<file path="src/rtl/branch_predictor.sv">
// branch_predictor: static BTFN / bimodal / gshare direction predictor with init sweep and statistics
module branch_predictor #(
  parameter int MODE       = 2,
  parameter int INDEX_BITS = 8,
  parameter int HIST_BITS  = 8,
  parameter int CNT_BITS   = 2,
  parameter int STAT_BITS  = 32
) (
  input  logic                  clk,
  input  logic                  resetn,
  output logic                  ready,
  input  logic                  pred_valid,
  input  logic [31:0]           pred_PC,
  input  logic [31:0]           pred_IR,
  output logic                  pred_taken,
  output logic [INDEX_BITS-1:0] pred_index,
  input  logic                  upd_valid,
  input  logic [INDEX_BITS-1:0] upd_index,
  input  logic                  upd_taken,
  input  logic                  upd_hit,
  output logic [STAT_BITS-1:0]  stat_branches,
  output logic [STAT_BITS-1:0]  stat_hits
);
  localparam logic [CNT_BITS-1:0] WNT = CNT_BITS'((1 << (CNT_BITS - 1)) - 1);
  typedef enum logic {INIT, RUN} state_t;
  state_t state, state_nx;
  logic [INDEX_BITS-1:0] ptr;
  logic unused_ok;
  // pred_valid is informational and some inputs go unused in static mode
  assign unused_ok = ^{pred_valid, pred_PC, pred_IR, upd_index, upd_taken};
  // state register; any reset restarts the clearing sweep
  always_ff @(posedge clk) begin
    if (!resetn) state <= INIT;
    else state <= state_nx;
  end
  // sweep pointer walks the table once while in INIT
  always_ff @(posedge clk) begin
    if (!resetn) ptr <= '0;
    else if (state == INIT) ptr <= ptr + INDEX_BITS'(1);
  end
  // leave INIT after the last entry is written; static mode has no table to clear
  always_comb state_nx = (state == RUN || MODE == 0 || &ptr) ? RUN : INIT;
  // ready follows the state directly
  always_comb ready = state == RUN;
  // saturating branch / hit counters, counting even during the sweep
  always_ff @(posedge clk) begin
    if (!resetn) begin
      stat_branches <= '0;
      stat_hits     <= '0;
    end else if (upd_valid) begin
      if (!(&stat_branches)) stat_branches <= stat_branches + STAT_BITS'(1);
      if (upd_hit && !(&stat_hits)) stat_hits <= stat_hits + STAT_BITS'(1);
    end
  end
  generate
    if (MODE == 0) begin : g_static
      assign pred_taken = pred_IR[31];
      assign pred_index = '0;
    end else begin : g_table
      logic [CNT_BITS-1:0] tbl [2**INDEX_BITS];
      logic [CNT_BITS-1:0] cnt, cnt_nx;
      logic [INDEX_BITS-1:0] hist;
      if (MODE == 2) begin : g_ghr
        logic [HIST_BITS-1:0] ghr;
        // non-speculative global history, shifted only by resolved branches
        always_ff @(posedge clk) begin
          if (!resetn) ghr <= '0;
          else if (state == RUN && upd_valid) ghr <= HIST_BITS'({ghr, upd_taken});
        end
        assign hist = INDEX_BITS'(ghr);
      end else begin : g_nohist
        assign hist = '0;
      end
      // same-cycle table read for decode and saturating next value for execute
      always_comb begin
        pred_index = pred_PC[INDEX_BITS+1:2] ^ hist;
        pred_taken = state == RUN ? tbl[pred_index][CNT_BITS-1] : pred_IR[31];
        cnt        = tbl[upd_index];
        cnt_nx     = upd_taken ? (&cnt ? cnt : cnt + CNT_BITS'(1)) : (|cnt ? cnt - CNT_BITS'(1) : cnt);
      end
      // sweep writes weakly-not-taken; afterwards only resolved branches write
      always_ff @(posedge clk) begin
        if (state == INIT) tbl[ptr] <= WNT;
        else if (upd_valid) tbl[upd_index] <= cnt_nx;
      end
    end
  endgenerate
endmodule

</file>
<file path="config.mk">
export PLATFORM = asap7
export DESIGN_NAME = branch_predictor
export DESIGN_NICKNAME = d
export VERILOG_FILES = /design/src/rtl/branch_predictor.sv
export SDC_FILE = /design/constraint.sdc
export NUM_CORES = 1
export LEC_CHECK = 0
export BUFFER_PORTS_ARGS = -buffer_cell BUFx2_ASAP7_75t_R
export CAP_MARGIN = 20
export CORE_MARGIN = 2
export CORE_UTILIZATION = 45
export CORNER = TC
export CTS_CLUSTER_SIZE = 30
export DETAILED_ROUTE_END_ITERATION = 7
export HOLD_SLACK_MARGIN = 8.0
export PLACE_DENSITY = 0.7
export SLEW_MARGIN = 20
export SYNTH_ARGS = -nofsm -noshare
export SYNTH_HDL_FRONTEND = slang
export SYNTH_SLANG_ARGS = --single-unit
</file>
<file path="constraint.sdc">
# times in ps, capacitances in fF
create_clock -name clk -period 661 [get_ports clk]
set_input_delay 66.1 -clock clk [delete_from_list [all_inputs] [get_ports clk]]
set_output_delay 66.1 -clock clk [all_outputs]
set_load 0.5 [all_outputs]
</file>
=== Yosys cells after proc, flatten, opt, wreduce, memory -nomap -nowiden ===
Memory sizes are Yosys's and may differ from the RTL's.
Index checks and enable logic that the tools add are counted.

* Add/sub/neg operators: 5
* Mux-type cells: 12
* Bitwise operators: 2
* Reductions and logical operators: 12

{| class="wikitable"
|+ Operators by type and width
! kind !! number
|-
| adder 32 x 1 -> 32 bit (second input constant) || 2
|-
| AND reduction 32 bit || 2
|-
| adder 8 x 1 -> 8 bit (second input constant) || 1
|-
| two-way mux 2 bit || 4
|-
| two-way mux 8 bit || 1
|-
| AND reduction 8 bit || 1
|-
| bitwise XOR 8 bit || 1
|-
| two-way mux 1 bit || 7
|-
| AND reduction 2 bit || 3
|-
| OR reduction 2 bit || 2
|-
| adder 2 x 1 -> 2 bit (second input constant) || 1
|-
| logical AND 1 bit || 2
|-
| subtractor 2 x 1 -> 2 bit (second input constant) || 1
|-
| logical NOT 1 bit || 1
|-
| logical OR 1 bit || 1
|-
| NOT 1 bit || 1
|}

* Register bits: 81
* Bits in writable memories: 512
* Input bits: 78
* Memories: 1

{| class="wikitable"
|+ Memory list
! memory !! depth !! bits a word !! rd ports !! clocked after memory_dff !! wr ports !! line !! source
|-
| g_table.tbl || 256 || 2 || 2 || 0 || 1 || 60 || <nowiki>logic [CNT_BITS-1:0] tbl [2**INDEX_BITS];</nowiki>
|}

=== Depth between registers and ports, before layout ===
Gate-level depths: netlist of the first run.

* Depth in word-level cells: 5
* Gate-level depth with buffers: 14
* Gate-level depth less buffers: 10

=== Worst setup path before layout of the first run ===
Ideal clock, no wire load.

* Kind: reg2out
* Start point: register g_table.g_ghr.ghr[0]
* End point: output pred_taken
* Data arrival time: 396.2 ps
* Data required time: 594.9 ps
* Slack: 198.7 ps
* Stages on the path, launching flop included: 12
* Buffers on the path: 2
* Cell sequence: DFFHQNx1 XOR2x2 INVx1 BUFx2 BUFx2 NAND2x1 AO21x1 AO221x1 OA211x2 AO21x1 OA221x2 OA222x2

* Cells in the longest elaborated chain, start to end: 3

{| class="wikitable"
|+ Ends and longest elaborated chain
! element !! line !! source
|-
| start, declared || 64 || <nowiki>logic [HIST_BITS-1:0] ghr;</nowiki>
|-
| start signal, assigned || 68 || <nowiki>else if (state == RUN && upd_valid) ghr <= HIST_BITS'({ghr, upd_taken});</nowiki>
|-
| bitwise XOR 8 bit || 76 || <nowiki>pred_index = pred_PC[INDEX_BITS+1:2] ^ hist;</nowiki>
|-
| net pred_index[0] || 16 || <nowiki>output logic [INDEX_BITS-1:0] pred_index,</nowiki>
|-
| memory read (256 x 2 bit) || n/a ||
|-
| two-way mux 1 bit || 77 || <nowiki>pred_taken = state == RUN ? tbl[pred_index][CNT_BITS-1] : pred_IR[31];</nowiki>
|-
| end, declared || 15 || <nowiki>output logic pred_taken,</nowiki>
|}

The timed path passes the listed nets, and every way through them passes these cells.

=== Worst setup path in the final report of the first run ===
* Start point: register g_table.g_ghr.ghr[0]
* End point: output pred_taken

* Cells in the longest elaborated chain, start to end: 3

{| class="wikitable"
|+ Ends and longest elaborated chain
! element !! line
|-
| bitwise XOR 8 bit || 76
|-
| memory read (256 x 2 bit) || n/a
|-
| two-way mux 1 bit || 77
|}

No other way between the ends.

==> run summary, run 1 <==
## Outcome
• **outcome** completed

## Floorplan
• **core outline area** 1130 µm²
• **Site Rows** 124
• **Die H** 37.8 µm
• **I/O pin count** 152
• **starting utilization of the core area** 0.456
• **Die Outline Area** 1430 µm²
• **die width** 37.8 µm

## Timing
• **number of slew-limit violations in the final report** 0
• **fraction of the cycle the final worst path needs** 0.992
• **Layout Skew** 10.7 ps
• **final hold violation count** 0
• **highest attainable clock frequency** 1520 MHz
• **TNS Setup** 0 ps
• **hold slack** 26.4 ps
• **final number of setup-violating endpoints** 0
• **Worst Max-Slew Pin Slew** 244 ps
• **minimum clock period after layout** 656 ps
• **headroom to the max-slew limit** 0.236

## GRT
• **GR Util M4** 0.0355
• **global-route wire length before repair** 19400 µm
• **total overflow reported by the global router** 0
• **vias in the first global route** 33255
• **pin count of the biggest net entering global routing** 151
• **most used routing layer** M2
• **total track usage** 0.107
• **GRT M2 Usage** 0.253
• **M3 global-route usage** 0.214

## Routing
• **total number of vias** 38946
• **number of nets with antenna violations after detailed routing** 0
• **Vias/cell** 8.52
• **length of the first detailed-routing pass in iterations** 4
• **iteration-0 DRC count of the detailed router** 1065
• **DRC** 0
• **overall routed net length** 13400 µm
• **routed length per instance** 2.92 µm

## Final layout
• **Area growth, synth to finish** 3.32%
• **share of post-route cells with drive strength above 1** 0.324
• **antenna fix cells** 0
• **area of all placed cells without fillers** 533 µm²
• **utilization after layout** 0.471
• **Layout fillers** 5681
• **non-filler instance count after layout** 4571
• **total number of nets in the final design** 4313

## Clock network
• **buffers from clock root to sink, at most** 3
• **# clock sinks** 593
• **clock-pin slew reported for the worst setup and hold paths after clock tree synthesis** 16 ps
• **worst skew pair latency** 98 ps
• **total clock buffers created by CTS** 35
• **clock tree from TritonCTS** done
• **H-tree depth** 2
• **clk root buf** BUFx8_ASAP7_75t_R

## Setup path
• **worst setup path category** reg2out
• **crit path cell chain** XOR2x2, BUFx10, NAND2x1, OA211x2, AO21x1, AO221x1, OA211x2, OA33x2, OA221x2, OA222x2, BUFx2
• **Worst R2R Path Depth** 10
• **endpoint kind of the worst setup timing path** output port
• **library cell appearing most often on the critical path** OA211x2_ASAP7_75t_R
• **Reg2Reg Launch Point** ready$_SDFF_PN0_
• **worst reg2reg endpoint** g_table.tbl[158][1]$_DFFE_PP_
• **Data arrival, critical path** 590 ps
• **launch point of the worst path** g_table.g_ghr.ghr[0]$_SDFFE_PN0P_
• **slowest CP cell** DFFHQNx1_ASAP7_75t_R
• **last element of the critical path** pred_taken
• **worst endpoint required time** 595 ps
• **crit start category** flip-flop
• **Worst path max stage delay** 63 ps
• **combined buffer and inverter count along the critical path** 2
• **cell family with the largest share of critical-path delay** compound AO/OA/AOI/OAI gates
• **register-to-register path setup slack** 138 ps
• **number of logic stages on the critical path including buffering** 11
• **largest fanout of any net on the critical path** 39

## Job
• **Maximum Capacitance Violations** 0

## Yosys
• **post-synth cell types** 44
• **Synth Register Bits** 593
• **average cell area after synthesis** 0.118 µm²
• **Synth Warn #** 1
• **net count after synthesis** 4436
• **share of the yosys chip area belonging to registers** 0.335
• **post-synthesis instance area** 515 µm²
• **instance count of the mapped netlist** 4358

## Power
• **total power divided by cell area** 4100 nW/µm²
• **cell leakage power** 516 nW
• **Max rail drop VDD** 2010 µV

## Worst hold path
• **classification of the worst-slack hold path** in2reg

## Placed design
• **Placed Cells** 4501
• **final HPWL from detailed placement** 8240 µm
• **number of port buffers** 95
• **global placer's final weighted congestion** 0.581
• **Cell Area, Placed** 516 µm²

[kinds of logic (layout without fill, tap and decap cells)]
| family | Yosys count | in the layout | share of synthesized area |
|---|---|---|---|
| adder cells (fa/ha/maj) | 2 | 2 | 0.000509 |
| flip-flops | 593 | 593 | 0.335 |
| XOR/XNOR | 30 | 30 | 0.00933 |
| buffers and inverters | 814 | 716 | 0.0932 |
| AND/OR/NAND/NOR | 1648 | 1648 | 0.282 |
| AO/OA/AOI/OAI | 1271 | 1271 | 0.280 |
[layout by cell type, fill, tap and decap left out, types with 3 or more instances in the layout]
master                netlist  final
DFFHQNx1_ASAP7_75t_R      593    593
AO21x1_ASAP7_75t_R        436    436
INVx1_ASAP7_75t_R         437    434
NOR2x1_ASAP7_75t_R        417    417
NAND2x1_ASAP7_75t_R       376    376
AND2x2_ASAP7_75t_R        317    317
OR3x1_ASAP7_75t_R         307    307
OA211x2_ASAP7_75t_R       256    256
OA22x2_ASAP7_75t_R        175    175
OA21x2_ASAP7_75t_R        169    169
BUFx2_ASAP7_75t_R         309    102
AND3x1_ASAP7_75t_R         86     86
OR2x2_ASAP7_75t_R          84     84
OAI21x1_ASAP7_75t_R        73     73
BUFx3_ASAP7_75t_R          57     73
OR4x1_ASAP7_75t_R          48     48
AO22x2_ASAP7_75t_R         35     35
AO221x1_ASAP7_75t_R        33     33
BUFx16f_ASAP7_75t_R         0     32
BUFx6f_ASAP7_75t_R          3     27
AOI21x1_ASAP7_75t_R        24     24
XNOR2x2_ASAP7_75t_R        23     23
BUFx10_ASAP7_75t_R          0     19
OAI22x1_ASAP7_75t_R        17     17
AOI211x1_ASAP7_75t_R       16     16
OA221x2_ASAP7_75t_R        10     10
XOR2x2_ASAP7_75t_R          7      7
OA33x2_ASAP7_75t_R          7      7
OR5x1_ASAP7_75t_R           7      7
AO33x2_ASAP7_75t_R          6      6
BUFx8_ASAP7_75t_R           0      6
AO31x2_ASAP7_75t_R          5      5
INVx3_ASAP7_75t_R           1      5
BUFx24_ASAP7_75t_R          0      5
BUFx4f_ASAP7_75t_R          5      4
INVx2_ASAP7_75t_R           1      3
[cells in the mapped netlist (all sizes together)]
library cell / count / area [µm²]
DFFHQN: 593 / 173
BUF: 375 / 28.8
OR2: 84 / 7.35
INV: 439 / 19.2
OA31: 1 / 0.219
AND4: 2 / 0.204
OA33: 7 / 1.02
MAJ: 2 / 0.262
NAND2: 376 / 32.9
NOR2: 417 / 36.5
AO21: 436 / 38.1
OR3: 307 / 26.9
AND5: 1 / 0.117
NAND3: 1 / 0.160
XOR2: 7 / 1.12
AO22: 37 / 5.37
OAI22: 17 / 2.48
AO33: 6 / 0.875
XNOR2: 23 / 3.69
AOI21: 24 / 2.80
AOI221: 2 / 0.408
AOI211: 16 / 2.80
OA22: 175 / 25.5
AND2: 317 / 27.7
OA211: 256 / 29.9
NOR3: 2 / 0.321
OA221: 10 / 2.33
OR5: 7 / 0.816
OR4: 48 / 4.90
AND3: 86 / 7.52
AO221: 33 / 4.81
OA21: 169 / 17.2
OAI21: 73 / 8.51
AO32: 2 / 0.233
AOI22: 1 / 0.146
AO31: 5 / 1.17
OA222: 1 / 0.175
[per-stage QoR]
step           total power, mW  setup WS, ps
2_1_floorplan             1.34           199
3_3_place_gp              1.38          7.10
3_5_place_dp              1.38          7.82
4_1_cts                   2.19          14.8
5_1_grt                   2.22         -14.6
6_report                  2.19          5.18
[final cells by class]
type | count | area [µm²] | area share
Timing Repair Buffer | 214 | 22.1 | 0.0415
Sequential cell | 593 | 173 | 0.325
Clock buffer | 56 | 14.0 | 0.0263
Tap cell | 311 | 9.07 | 0.0170
Timing Repair inverter | 1 | 0.0875 | 0.000164
Inverter | 439 | 19.4 | 0.0364
Multi-Input combinational cell | 2951 | 295 | 0.553
Clock inverter | 6 | 0.467 | 0.000876
[how the worst min path moves through the flow]
stage,startpoint,to,slack [ps],cells past startpoint
after floorplan,g_table.tbl[9][0]$_DFFE_PP_,g_table.tbl[9][0]$_DFFE_PP_,63,2
after global placement,g_table.tbl[54][0]$_DFFE_PP_,g_table.tbl[54][0]$_DFFE_PP_,65,2
after detailed placement,g_table.tbl[116][0]$_DFFE_PP_,g_table.tbl[116][0]$_DFFE_PP_,65,2
after CTS,upd_hit,stat_hits[0]$_SDFFE_PN0P_,21,5
after global routing,upd_hit,stat_hits[0]$_SDFFE_PN0P_,22,5
final,resetn,stat_branches[22]$_SDFFE_PN0P_,26,2
[sequential cells by signal, indices dropped and copies added, names as in the netlist]
| register | count |
|---|---|
| g_table.tbl | 512 |
| stat_branches | 32 |
| stat_hits | 32 |
| g_table.g_ghr.ghr | 8 |
| ptr | 8 |
| ready | 1 |
[power breakdown]
part,switching [mW],total (mW),internal [mW]
sequential,0.00482,1.08,1.07
combinational,0.178,0.275,0.0969
clock,0.391,0.835,0.444
[repair_timing]
action,4_1_cts,5_1_grt
setup buffers,2,3
resized for setup,6,2
pin swaps,1,1
hold buffers,1,0
gates cloned,0,1
setup endpoints to repair,1,1
endpoints found under the hold margin,1,0
[layer usage]
layer  wire length [µm]  up-vias
M3                 6280     2820
M7                    0        -
M2                 4830    21421
M6                    0        0
M5                  290        0
M1                    -    14474
M4                 1970      231
No activity file was read; power rests on OpenSTA's default activity.
==> inputs of run 2 (changes only) <==
--- a/config.mk
+++ b/config.mk
@@ -14,6 +14,7 @@
 export DETAILED_ROUTE_END_ITERATION = 7
 export HOLD_SLACK_MARGIN = 8.0
 export PLACE_DENSITY = 0.7
+export RECOVER_POWER = 50
 export SLEW_MARGIN = 20
 export SYNTH_ARGS = -nofsm -noshare
 export SYNTH_HDL_FRONTEND = slang
==> run 2 against run 1 <==
- the run now ends with negative setup slack unresolved
- clock skew increased by 0.81 ps
- fmax decreased by 2.2%
- critical endpoint is now g_table.tbl[54][1]$_DFFE_PP_
- critical path depth unchanged
- cell area decreased by 0.27%
- routed wire length decreased by 0.16%
- sequential share of layout area increased by 0.087 points
- final cell count unchanged
==> run summary, run 2 (synthesis gave the netlist of run 1 again) <==
## Worst hold path
• **startpoint of the most critical hold path** resetn, unchanged
• **number of cells traversed by the worst hold path** 2, unchanged
• **classification of the worst-slack hold path** in2reg, unchanged

## Timing
• **final number of setup-violating endpoints** 1, was 0
• **min setup slack post-route** -9.44 ps, was 5.18 ps
• **highest attainable clock frequency** 1490 MHz, was 1520 MHz
• **minimum clock period after layout** 670 ps, was 656 ps
• **number of slew-limit violations in the final report** 0, unchanged
• **fraction of the cycle the final worst path needs** 1.01, was 0.992
• **Layout Skew** 11.5 ps, was 10.7 ps
• **final hold violation count** 0, unchanged
• **TNS Setup** -9.44 ps, was 0 ps
• **Worst Max-Slew Pin Slew** 314 ps, was 244 ps
• **headroom to the max-slew limit** 0.0189, was 0.236

## Setup path
• **library cell appearing most often on the critical path** OA211x2_ASAP7_75t_R, unchanged
• **crit start category** primary input, was flip-flop
• **cell family with the largest share of critical-path delay** compound AO/OA/AOI/OAI gates, unchanged
• **Data arrival, critical path** 755 ps, was 590 ps
• **worst setup path category** in2reg, was reg2out
• **combined buffer and inverter count along the critical path** 3, was 2
• **crit path cell chain** BUFx2, INVx1, AND2x2, OA211x2, OR4x1, OA211x2, OA33x2, AO221x1, MAJx2, BUFx4f, AO22x2, was XOR2x2, BUFx10, NAND2x1, OA211x2, AO21x1, AO221x1, OA211x2, OA33x2, OA221x2, OA222x2, BUFx2
• **largest fanout of any net on the critical path** 117, was 39
• **Worst path max stage delay** 86 ps, was 63 ps
• **endpoint kind of the worst setup timing path** flip-flop, was output port
• **Worst R2R Path Depth** 6, was 10
• **number of logic stages on the critical path including buffering** 11, unchanged
• **launch point of the worst path** upd_index[2], was g_table.g_ghr.ghr[0]$_SDFFE_PN0P_
• **Reg2Reg Launch Point** ready$_SDFF_PN0_, unchanged
• **worst endpoint required time** 745 ps, was 595 ps
• **slowest CP cell** AND2x2_ASAP7_75t_R, was DFFHQNx1_ASAP7_75t_R

## Routing
• **wire length on M2** 4850 µm, was 4830 µm
• **length of the first detailed-routing pass in iterations** 4, unchanged
• **DRC** 0, unchanged
• **iteration-0 DRC count of the detailed router** 947, was 1065
• **M4 Wirelength** 1940 µm, was 1970 µm
• **total number of vias** 38910, was 38946
• **overall routed net length** 13300 µm, was 13400 µm
• **Vias/cell** 8.51, was 8.52
• **total length of routed M3 wires** 6270 µm, was 6280 µm
• **routed length per instance** 2.92 µm, about the same
• **highest routing layer actually used** M6, was M5
• **number of nets with antenna violations after detailed routing** 0, unchanged

## Clock network
• **clk root buf** BUFx8_ASAP7_75t_R, unchanged
• **clock tree from TritonCTS** done, unchanged
• **total clock buffers created by CTS** 35, unchanged
• **worst skew pair latency** 99 ps, was 98 ps
• **buffers from clock root to sink, at most** 3, unchanged
• **clock-pin slew reported for the worst setup and hold paths after clock tree synthesis** 16 ps, about the same
• **H-tree depth** 2, unchanged
• **# clock sinks** 593, unchanged

## Floorplan
• **starting utilization of the core area** 0.456, unchanged
• **core outline area** 1130 µm², unchanged
• **Die H** 37.8 µm, unchanged
• **die width** 37.8 µm, unchanged
• **Die Outline Area** 1430 µm², unchanged
• **I/O pin count** 152, unchanged
• **Site Rows** 124, unchanged

## Placed design
• **global placer's final weighted congestion** 0.581, unchanged
• **number of port buffers** 95, unchanged
• **final HPWL from detailed placement** 8240 µm, unchanged
• **Cell Area, Placed** 516 µm², unchanged

## Final layout
• **largest registers** g_table.tbl: 512 flops, stat_branches: 32 flops, stat_hits: 32 flops, unchanged
• **area of all placed cells without fillers** 531 µm², was 533 µm²
• **most common cell after layout, fill and taps aside** DFFHQNx1_ASAP7_75t_R, unchanged
• **Layout fillers** 5693, was 5681
• **Reg with most FFs** g_table.tbl, unchanged
• **flip-flop count of the largest register after layout** 512, unchanged
• **total number of nets in the final design** 4313, unchanged
• **leading cell types in the layout, fill and taps excluded** DFFHQNx1_ASAP7_75t_R, AO21x1_ASAP7_75t_R, INVx1_ASAP7_75t_R, unchanged
• **share of post-route cells with drive strength above 1** 0.323, was 0.324
• **antenna fix cells** 0, unchanged
• **Area growth, synth to finish** 3.04%, was 3.32%

## Job
• **Maximum Capacitance Violations** 0, unchanged

## GRT
• **total track usage** 0.107, unchanged
• **total overflow reported by the global router** 0, unchanged
• **global-route wire length before repair** 19400 µm, unchanged
• **vias in the first global route** 33255, unchanged
• **pin count of the biggest net entering global routing** 151, unchanged

## Power
• **cell leakage power** 512 nW, was 516 nW
• **Max rail drop VDD** 1920 µV, was 2010 µV
• **total power divided by cell area** 4100 nW/µm², about the same

## Outcome
• **outcome** complete, but fails checks, was completed
• **violated checks** negative setup slack

==> run 2: changes by cell type in the layout (fill, tap and decap cells not counted), moves of 2 or more <==
cell	before	now
BUFx4_ASAP7_75t_R	0	2
BUFx2_ASAP7_75t_R	102	109
BUFx24_ASAP7_75t_R	5	2
AO22x1_ASAP7_75t_R	2	4
BUFx3_ASAP7_75t_R	73	69
AO22x2_ASAP7_75t_R	35	33
BUFx10_ASAP7_75t_R	19	17
==> run 2: area by class of cell <==
type / count / area, µm² / area share
clock buffer: 56 / 14.0 / 0.0264
clock inverter: 6 / 0.467 / 0.000878
inverter: 439 / 19.4 / 0.0365
multi-input combinational: 2951 / 295 / 0.554
sequential: 593 / 173 / 0.326
tap: 311 / 9.07 / 0.0171
timing repair buffer: 214 / 20.7 / 0.0390
timing repair inverter: 1 / 0.0875 / 0.000165
==> run 2: final timing paths <==
check / end / slack [ps]
worst max-delay path: g_table.tbl[54][1]$_DFFE_PP_ / -9
worst min-delay path: stat_branches[22]$_SDFFE_PN0P_ / 26
worst max register to register: g_table.tbl[158][1]$_DFFE_PP_ / 55
worst min register to register: g_table.tbl[54][0]$_DFFE_PP_ / 65
==> run 2: metrics by stage <==
step                      power (mW)  cells   util  hold WS, ps  setup slack [ps]
after CTS                       2.19   4566  0.470         20.5              14.8
after global routing            2.22   4571  0.470         22.2             -14.6
after floorplan                 1.34   4358      -         63.4               199
after detailed placement        1.38   4501  0.457         65.2              7.82
after global placement          1.38   4495  0.456         65.1              7.10
final                           2.18   4571  0.470         26.0             -9.44
==> run 2: repair_timing <==
action / 4_1_cts / 5_1_grt
endpoints found under the setup margin: 1 / 1
endpoints found under the hold margin: 1 / 0
gates cloned: 0 / 1
pin swaps: 1 / 1
setup buffers: 2 / 3
hold buffers: 1 / 0
resized for setup: 6 / 2
==> run 2: where the power goes <==
part	switching (mW)	leakage [nW]	internal (mW)	total, mW
Clock	0.390	22.1	0.444	0.835
Combinational	0.177	362	0.0913	0.269
Sequential	0.00484	128	1.07	1.08
Total	0.572	512	1.61	2.18
==> run 2: layer usage <==
layer  vias up  track usage
M6           0            0
M7           -            0
M2       21474        0.253
M5           2       0.0154
M1       14474            -
M4         216       0.0355
M3        2744        0.214
==> inputs of run 3 (changes only) <==
--- a/config.mk
+++ b/config.mk
@@ -8,14 +8,13 @@
 export BUFFER_PORTS_ARGS = -buffer_cell BUFx2_ASAP7_75t_R
 export CAP_MARGIN = 20
 export CORE_MARGIN = 2
-export CORE_UTILIZATION = 45
+export CORE_UTILIZATION = 41
 export CORNER = TC
 export CTS_CLUSTER_SIZE = 30
 export DETAILED_ROUTE_END_ITERATION = 7
 export HOLD_SLACK_MARGIN = 8.0
-export PLACE_DENSITY = 0.7
+export PLACE_DENSITY = 0.66
 export RECOVER_POWER = 50
-export SLEW_MARGIN = 20
 export SYNTH_ARGS = -nofsm -noshare
 export SYNTH_HDL_FRONTEND = slang
 export SYNTH_SLANG_ARGS = --single-unit
==> run 3 against run 2 <==
- the run ends with max-slew violations unresolved
- via count down 0.17%
- clock power up 4.2%
- final cell count about the same
- setup slack better by 15 ps
- fmax up 2.3%
- total power up 2.0%
- worst hold slack better by 1.9 ps
==> run summary, run 3 (synthesis gave the netlist of run 1 again) <==
## Outcome
• **outcome** complete, but fails checks, unchanged
• **violated checks** max-slew violations, was negative setup slack

## Floorplan
• **I/O pin count** 152, unchanged
• **die width** 39.5 µm, was 37.8 µm
• **Die Outline Area** 1560 µm², was 1430 µm²
• **Die H** 39.5 µm, was 37.8 µm
• **Site Rows** 130, was 124
• **starting utilization of the core area** 0.415, was 0.456
• **core outline area** 1240 µm², was 1130 µm²

## Timing
• **highest attainable clock frequency** 1530 MHz, was 1490 MHz
• **final hold violation count** 0, unchanged
• **minimum clock period after layout** 655 ps, was 670 ps
• **number of slew-limit violations in the final report** 184, was 0
• **fraction of the cycle the final worst path needs** 0.991, was 1.01
• **final number of setup-violating endpoints** 0, was 1
• **headroom to the max-slew limit** -0.382, was 0.0189
• **Layout Skew** 11.0 ps, was 11.5 ps
• **min setup slack post-route** 5.80 ps, was -9.44 ps
• **Worst Max-Slew Pin Slew** 442 ps, was 314 ps

## Final layout
• **leading cell types in the layout, fill and taps excluded** DFFHQNx1_ASAP7_75t_R, AO21x1_ASAP7_75t_R, INVx1_ASAP7_75t_R, unchanged
• **total number of nets in the final design** 4301, was 4313
• **antenna fix cells** 0, unchanged
• **area of all placed cells without fillers** 533 µm², was 531 µm²
• **most common cell after layout, fill and taps aside** DFFHQNx1_ASAP7_75t_R, unchanged
• **share of post-route cells with drive strength above 1** 0.323, about the same
• **largest registers** g_table.tbl: 512 flops, stat_branches: 32 flops, stat_hits: 32 flops, unchanged
• **flip-flop count of the largest register after layout** 512, unchanged
• **Reg with most FFs** g_table.tbl, unchanged
• **Area growth, synth to finish** 3.32%, was 3.04%

## Placed design
• **final HPWL from detailed placement** 8240 µm, about the same
• **Worst Setup Slack post-DPL** 67.3 ps, was 7.82 ps
• **global placer's final weighted congestion** 0.571, was 0.581
• **number of port buffers** 95, unchanged
• **Cell Area, Placed** 516 µm², about the same

## Clock network
• **buffers from clock root to sink, at most** 3, unchanged
• **clock-pin slew reported for the worst setup and hold paths after clock tree synthesis** 21 ps, was 16 ps
• **clock tree from TritonCTS** done, unchanged
• **total clock buffers created by CTS** 35, unchanged
• **worst skew pair latency** 97 ps, was 99 ps
• **# clock sinks** 593, unchanged
• **H-tree depth** 2, unchanged
• **clk root buf** BUFx8_ASAP7_75t_R, unchanged

## Routing
• **total number of vias** 38844, was 38910
• **iteration-0 DRC count of the detailed router** 1039, was 947
• **DRC** 0, unchanged
• **length of the first detailed-routing pass in iterations** 5, was 4
• **routed length per instance** 2.99 µm, was 2.92 µm
• **number of nets with antenna violations after detailed routing** 0, unchanged
• **overall routed net length** 13700 µm, was 13300 µm
• **Vias/cell** 8.49, was 8.51

## GRT
• **global-route wire length before repair** 19700 µm, was 19400 µm
• **total overflow reported by the global router** 0, unchanged
• **vias in the first global route** 33090, was 33255
• **total track usage** 0.100, was 0.107
• **pin count of the biggest net entering global routing** 110, was 151

## Power
• **net switching power** 0.582 mW, was 0.572 mW
• **net switching share of the total power** 0.262, about the same
• **total power divided by cell area** 4170 nW/µm², was 4100 nW/µm²
• **combinational cell fraction of total power** 0.125, was 0.123
• **part of the total power dissipated in sequential elements** 0.484, was 0.494
• **Clk pwr share** 0.391, was 0.383
• **cell leakage power** 513 nW, was 512 nW
• **Pwr Total** 2.22 mW, was 2.18 mW
• **total internal power** 1.64 mW, was 1.61 mW
• **Max rail drop VDD** 2210 µV, was 1920 µV

## Worst hold path
• **number of cells traversed by the worst hold path** 5, was 2
• **classification of the worst-slack hold path** in2reg, unchanged
• **startpoint of the most critical hold path** upd_hit, was resetn
• **destination of the worst hold path** stat_hits[0]$_SDFFE_PN0P_, was stat_branches[22]$_SDFFE_PN0P_

## Setup path
• **Worst R2R Path Depth** 9, was 6
• **library cell appearing most often on the critical path** OA211x2_ASAP7_75t_R, unchanged
• **largest fanout of any net on the critical path** 42, was 117
• **register-to-register path setup slack** 73 ps, was 55 ps
• **crit start category** flip-flop, was primary input
• **Reg2Reg Launch Point** ready$_SDFF_PN0_, unchanged
• **Data arrival, critical path** 589 ps, was 755 ps
• **slowest CP cell** DFFHQNx1_ASAP7_75t_R, was AND2x2_ASAP7_75t_R
• **worst setup path category** reg2out, was in2reg
• **crit path cell chain** XOR2x2, BUFx6f, BUFx24, NAND2x2, OA211x2, AO21x1, AO221x1, OA211x2, OA33x2, OA221x2, OA222x2, BUFx2, was BUFx2, INVx1, AND2x2, OA211x2, OR4x1, OA211x2, OA33x2, AO221x1, MAJx2, BUFx4f, AO22x2
• **worst reg2reg endpoint** g_table.tbl[72][1]$_DFFE_PP_, was g_table.tbl[158][1]$_DFFE_PP_
• **Worst path max stage delay** 60 ps, was 86 ps
• **endpoint kind of the worst setup timing path** output port, was flip-flop
• **worst endpoint required time** 595 ps, was 745 ps

## Job
• **Maximum Capacitance Violations** 0, unchanged

[run 3: cell types whose count changed in the layout (fill, tap and decap cells not counted), sizes merged]
cell     previous run  this run
INV               446       445
CKINVDC             0         1
BUF               270       258
[run 3: worst max-delay path by stage]
stage                                      startpoint                           end  slack (ps)  cells past startpoint
floorplan           g_table.g_ghr.ghr[0]$_SDFFE_PN0P_                    pred_taken         199                     11
global placement                         upd_index[1]  g_table.tbl[59][0]$_DFFE_PP_          71                     12
detailed placement                       upd_index[1]  g_table.tbl[56][0]$_DFFE_PP_          67                     10
CTS                 g_table.g_ghr.ghr[0]$_SDFFE_PN0P_                    pred_taken           1                     12
global route        g_table.g_ghr.ghr[0]$_SDFFE_PN0P_                    pred_taken          -2                     12
finish              g_table.g_ghr.ghr[0]$_SDFFE_PN0P_                    pred_taken           6                     12
[run 3: area by class of cell]
cell class / instances / area [µm²]
clock buffers: 55 / 14.7
clock inverters: 7 / 0.846
fillers: 6114 / 709
inverters: 439 / 19.4
multi-input cells: 2951 / 295
flip-flops and latches: 593 / 173
well taps: 326 / 9.51
repair buffers: 203 / 20.6
[run 3: what timing repair did]
| item | 4_1_cts | 5_1_grt |
|---|---|---|
| pin swaps | 1 | 4 |
| setup endpoints to repair | 1 | 1 |
| gates resized for setup | 3 | 10 |
| cloned | 0 | 1 |
| hold buffers | 0 | 1 |
| setup buffers | 0 | 7 |
| hold endpoints to repair | 0 | 1 |
[run 3: power by group through the flow]
stage / combinational (mW) / sequential (mW) / clock, mW
finish: 0.278 / 1.08 / 0.870
global route: 0.287 / 1.07 / 0.900
CTS: 0.272 / 1.08 / 0.872
detailed placement: 0.272 / 1.11 / 0
global placement: 0.272 / 1.11 / 0
floorplan: 0.227 / 1.11 / 0
[run 3: layer usage]
metal,up-vias,share of wire,track usage,wire [µm]
M1,14450,-,-,-
M3,2589,0.47,0.201,6480
M6,0,0.00029,0,4
M4,178,0.13,0.0269,1780
M5,4,0.016,0.0114,215
M7,-,0,0,0
M2,21623,0.38,0.245,5200
[run 3: worst max-delay path: cells and delay by family (launching register included)]
family | cells | cell delay, ps
compound gates | 7 | 238
buf+inv | 3 | 72
simple gates | 1 | 14
xor+xnor | 1 | 55
flops | 1 | 60
[run 3: stage by stage]
step	instances	setup TNS, ps	hold slack, ps	utilization
3_3_place_gp	4503	0	65.1	0.415
6_report	4574	0	27.9	0.429
5_1_grt	4574	-2.30	23.5	0.429
3_5_place_dp	4503	0	64.8	0.415
2_1_floorplan	4358	0	63.4	-
4_1_cts	4565	0	8.77	0.428
